[src/rtl/pkt_deframer.sv]
// Serial bit-stream deframer: hunts for SYNC_WORD, captures a PACKET_SIZE-bit payload
// MSB-first and validates a trailing 8-bit XOR checksum before updating dout.
module pkt_deframer #(
  parameter int          PACKET_SIZE = 64,
  parameter logic [15:0] SYNC_WORD   = 16'hA5C3,
  parameter int          TIMEOUT     = 255
) (
  input  logic                   clk,
  input  logic                   rst,
  input  logic                   bit_in,
  input  logic                   bit_valid,
  output logic [PACKET_SIZE-1:0] dout,
  output logic                   pkt_rec,
  output logic                   crc_err,
  output logic                   timeout_err,
  output logic                   busy
);

  localparam int BCW    = $clog2(PACKET_SIZE);
  localparam int ICW    = $clog2(TIMEOUT + 1);
  localparam int NBYTES = PACKET_SIZE / 8;

  typedef enum logic [1:0] {
    HUNT    = 2'd0,
    PAYLOAD = 2'd1,
    CHECK   = 2'd2
  } state_t;

  state_t                 state;
  state_t                 state_nxt;
  logic [15:0]            sync_sr;
  logic [PACKET_SIZE-1:0] pay_sr;
  logic [7:0]             chk_sr;
  logic [BCW-1:0]         bit_cnt;
  logic [ICW-1:0]         idle_cnt;

  logic [15:0]            sync_next;
  logic [7:0]             chk_byte;
  logic [7:0]             pay_xor;
  logic                   sync_hit;
  logic                   last_pay;
  logic                   last_chk;
  logic                   expired;
  logic                   good;
  logic                   bad;

  assign sync_next = {sync_sr[14:0], bit_in};
  assign chk_byte  = {chk_sr[6:0], bit_in};

  always_comb begin
    pay_xor = '0;
    for (int i = 0; i < NBYTES; i++) begin
      pay_xor = pay_xor ^ pay_sr[8*i +: 8];
    end
  end

  // Pending bit beats the idle counter: expiry requires a cycle with no bit_valid.
  assign sync_hit = (state == HUNT) && bit_valid && (sync_next == SYNC_WORD);
  assign last_pay = (state == PAYLOAD) && bit_valid && (bit_cnt == BCW'(PACKET_SIZE - 1));
  assign last_chk = (state == CHECK) && bit_valid && (bit_cnt == BCW'(7));
  assign expired  = (state != HUNT) && !bit_valid && (idle_cnt == ICW'(TIMEOUT - 1));
  assign good     = last_chk && (chk_byte == pay_xor);
  assign bad      = last_chk && (chk_byte != pay_xor);

  always_comb begin
    state_nxt = state;
    case (state)
      HUNT: begin
        if (sync_hit) state_nxt = PAYLOAD;
      end
      PAYLOAD: begin
        if (expired)       state_nxt = HUNT;
        else if (last_pay) state_nxt = CHECK;
      end
      CHECK: begin
        if (expired || last_chk) state_nxt = HUNT;
      end
      default: state_nxt = HUNT;
    endcase
  end

  always_ff @(posedge clk or posedge rst) begin
    if (rst) begin
      state       <= HUNT;
      busy        <= 1'b0;
      pkt_rec     <= 1'b0;
      crc_err     <= 1'b0;
      timeout_err <= 1'b0;
      dout        <= '0;
    end else begin
      state       <= state_nxt;
      busy        <= (state_nxt != HUNT);
      pkt_rec     <= good;
      crc_err     <= bad;
      timeout_err <= expired;
      if (good) dout <= pay_sr;
    end
  end

  always_ff @(posedge clk or posedge rst) begin
    if (rst) begin
      sync_sr  <= '0;
      pay_sr   <= '0;
      chk_sr   <= '0;
      bit_cnt  <= '0;
      idle_cnt <= '0;
    end else begin
      // Clearing on packet exit keeps packet bits out of the next sync search.
      if (good || bad || expired) begin
        sync_sr <= '0;
      end else if (state == HUNT && bit_valid) begin
        sync_sr <= sync_next;
      end

      if (state == PAYLOAD && bit_valid) pay_sr <= {pay_sr[PACKET_SIZE-2:0], bit_in};
      if (state == CHECK && bit_valid)   chk_sr <= chk_byte;

      if (sync_hit || last_pay || last_chk) begin
        bit_cnt <= '0;
      end else if (state != HUNT && bit_valid) begin
        bit_cnt <= bit_cnt + BCW'(1);
      end

      if (state == HUNT || bit_valid || expired) begin
        idle_cnt <= '0;
      end else begin
        idle_cnt <= idle_cnt + ICW'(1);
      end
    end
  end

endmodule

[config.mk]
export PLATFORM = asap7
export DESIGN_NAME = pkt_deframer
export DESIGN_NICKNAME = d
export VERILOG_FILES = /design/src/rtl/pkt_deframer.sv
export SDC_FILE = /design/constraint.sdc
export NUM_CORES = 1
export LEC_CHECK = 0
export ABC_AREA = 1
export BUFFER_PORTS_ARGS = -buffer_cell BUFx2_ASAP7_75t_R
export CAP_MARGIN = 20
export CORE_MARGIN = 1
export CORE_UTILIZATION = 56
export CORNER = WC
export CTS_CLUSTER_SIZE = 30
export DETAILED_ROUTE_END_ITERATION = 8
export GPL_ROUTABILITY_DRIVEN = 1
export PLACE_DENSITY = 0.87
export SLEW_MARGIN = 20
export SYNTH_ARGS = -nofsm -noshare
export SYNTH_HDL_FRONTEND = slang
export SYNTH_SLANG_ARGS = --single-unit
export TNS_END_PERCENT = 20
[constraint.sdc]
# times in ps, capacitances in fF
create_clock -name clk -period 2820 [get_ports clk]
set_clock_uncertainty 15 [all_clocks]
set_input_delay 564 -clock clk [delete_from_list [all_inputs] [get_ports clk]]
set_output_delay 564 -clock clk [all_outputs]
set_load 2 [all_outputs]
==> results of run 1 <==
[power by group]
group	internal (W)	total, W	switching [W]
combinational	0.0000155	0.0000367	0.0000201
sequential	0.0000473	0.0000537	0.00000602
clock	0.0000228	0.0000477	0.0000247
total	0.0000856	0.000138	0.0000509
[final timing paths]
path / startpoint / depth (start not counted) / end / slack (ps)
worst max-delay path: bit_valid / 11 / dout[27] / 1746
worst min-delay path: pay_sr[5] / 1 / dout[5] / 69
worst max register to register: pay_sr[62] / 11 / dout[4] / 2083
worst min register to register: pay_sr[5] / 1 / dout[5] / 69
max in group asynchronous: rst / 5 / dout[11] / 2032
min in group asynchronous: rst / 2 / dout[49] / 449
[layout make-up]
type | count | area (um2) | share of cell area, %
multi-input cells | 525 | 57.8 | 37.6
inverters | 161 | 7.28 | 4.73
clock buffers | 17 | 3.37 | 2.19
tie cells | 170 | 7.44 | 4.83
well taps | 114 | 3.32 | 2.16
repair buffers | 86 | 7.63 | 4.96
flip-flops and latches | 170 | 64.4 | 41.9
clock inverters | 15 | 2.61 | 1.70
[cells in the final DEF, fill, tap and decap left out, drive strengths merged]
cell type / Yosys / layout
INV: 161 / 172
AND3: 13 / 13
CKINVDC: 0 / 4
DFFASRHQN: 170 / 170
OR3: 9 / 9
AOI211: 1 / 1
OAI21: 156 / 156
AND5: 1 / 1
XOR2: 39 / 39
XNOR2: 13 / 13
NOR3: 6 / 6
AND4: 4 / 4
AO21: 73 / 73
AO32: 14 / 14
AOI21: 19 / 19
NOR2: 103 / 103
OA21: 4 / 4
BUF: 76 / 103
NAND3: 14 / 14
OR2: 2 / 2
TIEHI: 1 / 170
AND2: 13 / 13
NAND2: 41 / 41
[cell usage after synthesis]
cell and instances:
NOR2x1 99, BUFx4f 10, OR2x2 2, INVx3 2, NOR3x1 6, AO21x1 73
XOR2x2 27, XOR2x1 12, BUFx3 15, BUFx12f 6, NAND2x2 4, AND3x1 13
AND2x2 13, OA21x2 4, OAI21x1 156, OR3x1 9, AOI21x1 19, AND5x1 1
BUFx2 35, NOR2x2 4, NAND3x1 13, XNOR2x2 7, XNOR2x1 6, INVx1 154
AND4x1 4, INVx2 5, NAND2x1 37, BUFx6f 10, TIEHIx1 1, AO32x1 14
DFFASRHQNx1 170, AOI211x1 1, NAND3x2 1
[per-stage QoR]
stage | cell area (um2) | total power (W) | setup slack, ps
2_1_floorplan | 145 | 0.0000895 | 1424
3_3_place_gp | 146 | 0.0000895 | 1633
3_5_place_dp | 146 | 0.0000904 | 1623
4_1_cts | 152 | 0.000138 | 1748
5_1_grt | 154 | 0.000142 | 1731
6_report | 154 | 0.000138 | 1746
[worst max-delay path: stages]
cell and delay [ps]:
BUFx2 55, INVx3 41, NOR2x1 89, AND3x1 64, AND2x2 53, INVx4 66
BUFx2 74, BUFx10 48, BUFx10 47, OAI21x1 26, OAI21x1 23
[kinds of logic (layout without fill, tap and decap cells)]
group	after synthesis	after routing	synth area share, %
other cells	1	170	0.0318
simple gates	206	206	14.7
xor+xnor	52	52	6.26
flops	170	170	46.9
buf+inv	237	279	11.1
compound gates	267	267	21.1
[registers in the layout, indices dropped and copies added (netlist names), 2 cells and up]
name,cells
dout,64
pay_sr,64
sync_sr,15
idle_cnt,8
chk_sr,7
bit_cnt,6
state,2
[layer usage]
metal	global-route usage, %	wire (um)	vias up
M7	0	0	-
M6	0	0	0
M5	2.24	59	0
M4	2.20	220	70
M3	20.6	1300	505
M2	21.6	809	4809
M1	-	-	3118
==> summary.md, run 1 <==
| Metric | Value |
|---|---|
| Maxcap violations | `0` |
| Antenna-violating nets left | `0` |
| Final setup TNS | `0 ps` |
| Outcome | `complete, no violations` |
| # Post-CTS Setup Buffers | `0` |
| Area Overhead vs Synth | `11.9%` |
| Min Clock Period, post-route | `1074 ps` |
| Drt pass-1 iters | `4` |
| Mapped cell area | `138 um2` |
| Post-DP HPWL | `1730 um` |
| Worst-Margin Slew | `247 ps` |
| CTS max path bufs | `2` |
| Core area | `240 um2` |
| Largest cells by area after synthesis | `DFFASRHQNx1, OAI21x1, NOR2x1, INVx1, AO21x1` |
| Max-slew violation count | `0` |
| CTS resizes | `0` |
| Die width | `17.7 um` |
| Die area | `312 um2` |
| Crit end category | `flip-flop` |
| Global-route wire length before repair | `3830 um` |
| Count of final setup violators | `0` |
| Via/cell ratio | `6.76` |
| Routed vias | `8502` |
| H-Tree Depth | `4` |
| VDD IR-drop max | `0.448 mV` |
| LEAKAGE | `1510 nW` |
| Sequential fraction of the synthesis area | `46.9%` |
| Gp weighted congestion | `0.577` |
| Synth Register Bits | `170` |
| Largest net degree at the start of global routing | `80` |
| DRC Markers | `0` |
| # rows | `57` |
| Hold Buf Count CTS | `0` |
| Die H | `17.7 um` |
| Fraction of layout cells with a size suffix above 1 | `16.5%` |
| Dpl cells | `1220` |
| IO Pins | `72` |
| Drt total wl | `2390 um` |
| Final hold vios | `0` |
| CTS tree | `done` |
| Number of clock sinks | `170` |
| Clk pin slew, worst setup/hold paths | `26 ps` |
| # diodes | `0` |
| Yosys Warn Count | `1` |
| Period utilization | `38.1%` |
| Global Route Usage Sum | `9.56%` |
| Pwr dens | `897 nW/um2` |
| WL/cell | `1.90 um` |
| Core Util, Final | `64.1%` |
| Number of port buffers | `71` |
| Filler instances | `1120` |
| Worst EP required | `2910 ps` |
| Clock insertion delay at the later pin of the skew report | `128 ps` |
| Post-synth top area share | `46.9%` |
| F_max | `931 MHz` |
| RSZ-0062 raised after global routing | `no` |
| Drt first-iter violations | `161` |
| Clk root buf | `BUFx4` |
| Worst Hold Margin | `68.8 ps` |
| Avg Inst Size Synth | `0.147 um2` |
| Initial core utilization | `57.3%` |
| Leading area contributor after synthesis | `DFFASRHQNx1` |
| Hold crit path type | `reg2reg` |
| Fin cells | `1258` |
| Vias in the first global route | `7801` |
| Max FO, Critical Path | `40` |
| Max transition margin | `22.7%` |
| Syn Inst Count | `933` |
| Grt ovf | `0` |
| Worst setup SP type | `input port` |
| Nets | `1135` |
| Crit path DAT | `1165 ps` |
| Crit Path Category | `in2reg` |
| Cts bufs inserted | `17` |
| Unique masters post-synth | `33` |
Power figures use the tool's default switching activity.
==> run 2, diff against run 1 <==
--- a/config.mk
+++ b/config.mk
@@ -9,12 +9,12 @@
 export BUFFER_PORTS_ARGS = -buffer_cell BUFx2_ASAP7_75t_R
 export CAP_MARGIN = 20
 export CORE_MARGIN = 1
-export CORE_UTILIZATION = 56
+export CORE_UTILIZATION = 55
 export CORNER = WC
 export CTS_CLUSTER_SIZE = 30
 export DETAILED_ROUTE_END_ITERATION = 8
 export GPL_ROUTABILITY_DRIVEN = 1
-export PLACE_DENSITY = 0.87
+export PLACE_DENSITY = 0.88
 export SLEW_MARGIN = 20
 export SYNTH_ARGS = -nofsm -noshare
 export SYNTH_HDL_FRONTEND = slang
==> constraint.sdc (replaced) <==
# times in ps, capacitances in fF
create_clock -name clk -period 928 [get_ports clk]
set_clock_uncertainty 15 [all_clocks]
set_input_delay 185.6 -clock clk [delete_from_list [all_inputs] [get_ports clk]]
set_output_delay 185.6 -clock clk [all_outputs]
set_load 2 [all_outputs]
==> run 2 against run 1 <==
- combinational power rose to 2.9 times the previous value
- register-to-register slack lost 1800 ps
- wire length decreased by 3.0%
- first-iteration DRC count increased by 47%
- hold slack better by 0.17 ps
- sequential share of layout area rose by 0.33 points
- utilization shrank 2.2 points
- cell area fell by 0.79%
- largest power group unchanged
- clock power rose to 3.1 times the previous value
- sequential power grew to 3.0 times the previous value
- count of clock-buffer cells in the layout up 5
- power grew to 3.0 times the previous value
==> summary.md, run 2 (synthesis results as in run 1) <==
| Metric | Value |
|---|---|
| Layout Cell Area excl Fill | `153 um2 (-0.79%)` |
| DRC Markers | `0 (unchanged)` |
| Largest registers | `dout: 64 flops, pay_sr: 64 flops, sync_sr: 15 flops` |
| Final hold vios | `0 (unchanged)` |
| Area Overhead vs Synth | `11.0%` |
| Filler instances | `1147 (+2.4%)` |
| CTS tree | `done` |
| H-Tree Depth | `4 (unchanged)` |
| Nets | `1131 (-0.35%)` |
| Gp weighted congestion | `0.582 (+0.87%)` |
| Pwr dens | `2730 nW/um2 (+200%)` |
| Vias in the first global route | `7923 (+1.6%)` |
| Flop2flop setup slack | `262 ps (-1821 ps)` |
| Hold Buf Count CTS | `0 (unchanged)` |
| Period utilization | `71.8%` |
| Global-route wire length before repair | `3870 um (+1.0%)` |
| Wire length on M3 | `1300 um (-0.31%)` |
| Routed vias | `8360 (-1.7%)` |
| Max FO, Critical Path | `33 (-18%)` |
| M4 wire len | `204 um (-7.3%)` |
| RSZ-0062 raised after global routing | `no` |
| Clk root buf | `BUFx4` |
| Clock insertion delay at the later pin of the skew report | `128 ps (about the same)` |
| Max Used Layer | `M5` |
| Global Route Usage Sum | `9.23% (-0.33 points)` |
| Crit path DAT | `738 ps (-427 ps)` |
| Number of clock sinks | `170 (unchanged)` |
| Drt first-iter violations | `237 (+47%)` |
| Placement Cell Area | `146 um2 (+0.13%)` |
| Max transition margin | `33.2% (+10 points)` |
| Worst EP required | `1000 ps (-1911 ps)` |
| Drt total wl | `2320 um (-3.0%)` |
| CTS max path bufs | `2 (unchanged)` |
| Outcome | `complete, no violations` |
| # diodes | `0 (unchanged)` |
| IO Pins | `72 (unchanged)` |
| # rows | `58 (+1.8%)` |
| Hold crit path type | `reg2reg` |
| Largest net degree at the start of global routing | `92 (+15%)` |
| Register area | `64.4 um2 (unchanged)` |
| Min Clock Period, post-route | `666 ps` |
| Fraction of layout cells with a size suffix above 1 | `16.2% (-0.29 points)` |
| Initial core utilization | `55.7% (-1.6 points)` |
| Clk pin slew, worst setup/hold paths | `26 ps (about the same)` |
| Antenna-violating nets left | `0 (unchanged)` |
| # Post-CTS Setup Buffers | `0 (unchanged)` |
| Number of port buffers | `71 (unchanged)` |
| Die area | `317 um2 (+1.6%)` |
| Final setup TNS | `0 ps (unchanged)` |
| Cts bufs inserted | `17 (unchanged)` |
| Core area | `247 um2 (+2.8%)` |
| M2 wire length | `770 um (-4.8%)` |
| Pwr Total | `0.000417 W (+200%)` |
| Worst setup SP type | `flip-flop` |
| Worst-Margin Slew | `214 ps (-33.4 ps)` |
| LEAKAGE | `1490 nW (-1.3%)` |
| CTS resizes | `0 (unchanged)` |
| Via/cell ratio | `6.66 (-1.5%)` |
| Die H | `17.8 um (+0.80%)` |
| Count of final setup violators | `0 (unchanged)` |
| Commonest non-fill, non-tap cells in the layout | `DFFASRHQNx1, TIEHIx1, OAI21x1` |
| Crit end category | `flip-flop` |
| Multi-input gate area | `57.8 um2 (unchanged)` |
| F_max | `1500 MHz` |
| Crit Path Category | `reg2reg` |
| Drt pass-1 iters | `4 (unchanged)` |
| Die width | `17.8 um (+0.80%)` |
| Max-slew violation count | `0 (unchanged)` |
| WL/cell | `1.85 um (-2.8%)` |
| VDD IR-drop max | `1.40 mV (+210%)` |
| Grt ovf | `0 (unchanged)` |
| Maxcap violations | `0 (unchanged)` |
| Post-DP HPWL | `1690 um (-2.7%)` |
==> run 2: path summary, 6_finish.rpt <==
check,start,cells after the start,to
max,pay_sr[62],11,dout[32]
min,pay_sr[28],1,dout[28]
max reg2reg,pay_sr[62],11,dout[32]
min reg2reg,pay_sr[28],1,dout[28]
max in group asynchronous,rst,5,dout[19]
min in group asynchronous,rst,2,idle_cnt[7]
==> run 2: where the power goes <==
group	leakage [nW]	switching, W	internal (W)
Sequential	362	0.0000180	0.000144
Clock	105	0.0000667	0.0000806
Combinational	1030	0.0000602	0.0000466
==> run 2: area by class of cell <==
class	count	area share, %
flip-flops and latches	170	42.2
multi-input cells	525	37.9
tie cells	170	4.87
inverters	161	4.79
repair buffers	82	4.58
clock buffers	22	2.84
well taps	116	2.22
clock inverters	10	0.640
==> run 2: worst max-delay path, cell delays in order, from the launching register on <==
cell,delay [ps]
DFFASRHQNx1,149
XOR2x1,68
NOR2x1,38
NOR3x1,31
OAI21x1,23
NAND2x1,23
NAND2x2,23
NOR2x2,26
NAND2x2,57
BUFx5,89
OAI21x1,37
OAI21x1,18
==> run 2: layer usage <==
layer | up-vias | track usage, %
M5 | 0 | 2.00
M7 | - | 0
M2 | 4697 | 20.4
M3 | 480 | 20.2
M6 | 0 | 0
M4 | 67 | 2.41
M1 | 3116 | -
==> run 2: through the flow <==
stage	util, %	hold slack, ps	cells	setup WS (ps)
6_report	61.8	68.9	1256	262
5_1_grt	61.8	74.0	1256	243
4_1_cts	61.4	69.2	1253	273
3_5_place_dp	59.3	76.2	1221	156
3_3_place_gp	59.3	75.4	1221	171
2_1_floorplan	-	68.9	1102	333
==> run 3, diff against run 2 <==
--- a/config.mk
+++ b/config.mk
@@ -5,16 +5,16 @@
 export SDC_FILE = /design/constraint.sdc
 export NUM_CORES = 1
 export LEC_CHECK = 0
-export ABC_AREA = 1
+export ABC_AREA = 0
 export BUFFER_PORTS_ARGS = -buffer_cell BUFx2_ASAP7_75t_R
 export CAP_MARGIN = 20
 export CORE_MARGIN = 1
-export CORE_UTILIZATION = 55
+export CORE_UTILIZATION = 56
 export CORNER = WC
 export CTS_CLUSTER_SIZE = 30
 export DETAILED_ROUTE_END_ITERATION = 8
 export GPL_ROUTABILITY_DRIVEN = 1
-export PLACE_DENSITY = 0.88
+export PLACE_DENSITY = 0.87
 export SLEW_MARGIN = 20
 export SYNTH_ARGS = -nofsm -noshare
 export SYNTH_HDL_FRONTEND = slang
==> constraint.sdc (replaced) <==
# times in ps, capacitances in fF
create_clock -name clk -period 680 [get_ports clk]
set_clock_uncertainty 15 [all_clocks]
set_input_delay 136 -clock clk [delete_from_list [all_inputs] [get_ports clk]]
set_output_delay 136 -clock clk [all_outputs]
set_load 2 [all_outputs]
==> run 3 against run 2 <==
- sequential power grew 24%
- combinational power down 79%
- highest routed layer unchanged
- critical path type unchanged
- global-route usage is 0.33 points lower
- maximum frequency is 11% higher
- setup slack lost 180 ps
- first-iteration DRC count shrank 22%
==> summary.md, run 3 <==
| Metric | Value |
|---|---|
| Outcome | `complete, no violations` |
| Yosys Warn Count | `1 (unchanged)` |
| # rows | `54 (-6.9%)` |
| Mapped cell area | `124 um2 (-10%)` |
| Largest net degree at the start of global routing | `100 (+8.7%)` |
| F_max | `1670 MHz (+11%)` |
| Synth Register Bits | `170 (unchanged)` |
| Max-slew violation count | `0 (unchanged)` |
| Core area | `216 um2 (-13%)` |
| Worst EP required | `777 ps (-223 ps)` |
| Pwr dens | `2930 nW/um2 (+7.2%)` |
| Final setup margin | `80.4 ps (-181 ps)` |
| CTS tree | `done` |
| Number of clock sinks | `170 (unchanged)` |
| Post-synth top cells | `DFFASRHQNx1, AOI21x1, INVx1, AND2x2, AND4x1` |
| Global-route wire length before repair | `3310 um (-14%)` |
| Largest registers | `dout: 64 flops, pay_sr: 64 flops, sync_sr: 15 flops` |
| # Post-CTS Setup Buffers | `0 (unchanged)` |
| Sequential fraction of the synthesis area | `52.0% (+5.2 points)` |
| Worst Hold Margin | `13.9 ps (-55.1 ps)` |
| Crit end category | `flip-flop` |
| Avg Inst Size Synth | `0.163 um2 (+11%)` |
| Crit path DAT | `696 ps (-42 ps)` |
| Syn Inst Count | `759 (-19%)` |
| DRC Markers | `0 (unchanged)` |
| Crit Path Category | `reg2reg` |
| Flop2flop setup slack | `80 ps (-181 ps)` |
| Dpl cells | `1054 (-14%)` |
| Global Route Usage Sum | `8.91% (-0.33 points)` |
| Number of port buffers | `71 (unchanged)` |
| Cts bufs inserted | `17 (unchanged)` |
| # diodes | `0 (unchanged)` |
| Die H | `16.9 um (-5.3%)` |
| Worst path slowest cell | `DFFASRHQNx1` |
| Pre-CTS setup slack | `65.6 ps (-90.8 ps)` |
| Critical Path, Cell by Cell | `XNOR2x2, XNOR2x1, XNOR2x2, XNOR2x1, AND4x2, BUFx5, AND4x1, AOI21x1` |
| Initial core utilization | `57.4% (+1.7 points)` |
| Area Overhead vs Synth | `14.3%` |
| Worst-Margin Slew | `278 ps (+63.8 ps)` |
| Grt ovf | `0 (unchanged)` |
| Primary FF master, synth | `DFFASRHQNx1` |
| Async S/R FF share, synth | `100% (unchanged)` |
| Gp weighted congestion | `0.556 (-4.4%)` |
| LEAKAGE | `1540 nW (+3.1%)` |
| Maxcap violations | `0 (unchanged)` |
| Drt total wl | `2050 um (-12%)` |
| IO Pins | `72 (unchanged)` |
| Leading area contributor after synthesis | `DFFASRHQNx1` |
| Largest cells by area after synthesis | `DFFASRHQNx1, AOI21x1, AND4x1, XNOR2x2, AND2x2` |
| Vias in the first global route | `6712 (-15%)` |
| Unique masters post-synth | `31 (-6.1%)` |
| CTS max path bufs | `2 (unchanged)` |
| VDD IR-drop max | `1.60 mV (+14%)` |
| Antenna-violating nets left | `0 (unchanged)` |
| Clk root buf | `BUFx4` |
| Count of final setup violators | `0 (unchanged)` |
| Hold Buf Count CTS | `0 (unchanged)` |
| Post-synth top area share | `52.0% (+5.2 points)` |
| Fin cells | `1088 (-13%)` |
| Final setup TNS | `0 ps (unchanged)` |
| Die width | `16.9 um (-5.3%)` |
| Worst setup SP type | `flip-flop` |
| Via/cell ratio | `6.73 (+1.1%)` |
| CTS resizes | `0 (unchanged)` |
| Hold crit path type | `in2async` |
| Max transition margin | `13.3% (-20 points)` |
| RSZ-0062 raised after global routing | `no` |
| Drt pass-1 iters | `4 (unchanged)` |
| Min Clock Period, post-route | `600 ps (-66.8 ps)` |
| Nets | `971 (-14%)` |
| Fraction of layout cells with a size suffix above 1 | `28.1% (+12 points)` |
| Count leader, synth | `DFFASRHQNx1` |
| Final hold vios | `0 (unchanged)` |
| Drt first-iter violations | `184 (-22%)` |
| Clk pin slew, worst setup/hold paths | `27 ps (about the same)` |
| Commonest non-fill, non-tap cells in the layout | `DFFASRHQNx1, TIEHIx1, AOI21x1` |
| Die area | `285 um2 (-10%)` |
| WL/cell | `1.88 um (+1.8%)` |
| Clock insertion delay at the later pin of the skew report | `126 ps (-2 ps)` |
| Critical Path Max Stage Delay | `117 ps (-33 ps)` |
| Routed vias | `7323 (-12%)` |
| Post-DP HPWL | `1400 um (-17%)` |
| H-Tree Depth | `4 (unchanged)` |
| Period utilization | `88.2% (+16 points)` |
| Max FO, Critical Path | `65 (+97%)` |
[run 3: cell count changes after synthesis, sizes merged, moves of 14 or more]
cell   change
AND4      +66
OAI21    -152
AO32      -14
AND2      +61
OA211     +17
INV       -68
AO21      -72
NAND2     -19
AOI21    +115
XNOR2     +44
NOR2     -101
XOR2      -28
[run 3: routing by layer]
metal | routed length (um) | GRT usage [%] | up-vias | share of wire (%)
M4 | 199 | 2.05 | 59 | 9.7
M1 | - | - | 2706 | -
M7 | 0 | 0 | - | 0
M5 | 53 | 2.38 | 0 | 2.6
M3 | 1090 | 18.9 | 456 | 53
M6 | 0 | 0 | 0 | 0
M2 | 703 | 20.2 | 4102 | 34
[run 3: logic make-up (layout without fill, tap and decap cells)]
family                    Yosys count  count (layout)  synth area share, %
AOI/OAI and AO/OA                 158             158                 14.8
xor gates and xnor gates           68              68                 9.00
buffers and inverters             158             210                 8.44
DFF                               170             170                 52.0
other                               1             170               0.0353
and+or+nand+nor                   204             204                 15.6
[run 3: worst paths after layout]
path,startpoint,end,cells after the start
max,pay_sr[15],dout[16],8
min,rst,dout[45],2
max reg2reg,pay_sr[15],dout[16],8
min reg2reg,dout[37],dout[37],1
max in group asynchronous,rst,bit_cnt[0],4
min in group clk,bit_in,pay_sr[0],2
[run 3: worst max-delay path: cells and delay by family (launching register included)]
family,cells,cell delay [ps]
AO/OA/AOI/OAI,1,18
XOR/XNOR,4,188
buffers and inverters,1,78
flip-flops,1,117
AND/OR/NAND/NOR,2,134
[run 3: layout make-up]
class / count / area, um2
inverters: 93 / 4.20
multi-input cells: 430 / 48.9
fillers: 970 / 74.2
well taps: 108 / 3.15
clock buffers: 17 / 3.37
flip-flops and latches: 170 / 64.4
clock inverters: 15 / 2.89
repair buffers: 85 / 7.22
tie cells: 170 / 7.44
[run 3: where the power goes]
| part | switching (W) | internal, W |
|---|---|---|
| logic | 0.0000141 | 0.00000760 |
| registers | 0.00000324 | 0.000197 |
| clock network | 0.0000981 | 0.0000933 |
| total | 0.000115 | 0.000298 |
[run 3: metrics by stage]
stage	power (W)	area, um2	util [%]
floorplan	0.000232	131	-
global placement	0.000227	135	62.4
detailed placement	0.000227	135	62.4
CTS	0.000415	141	65.3
global route	0.000426	142	65.6
finish	0.000415	142	65.6
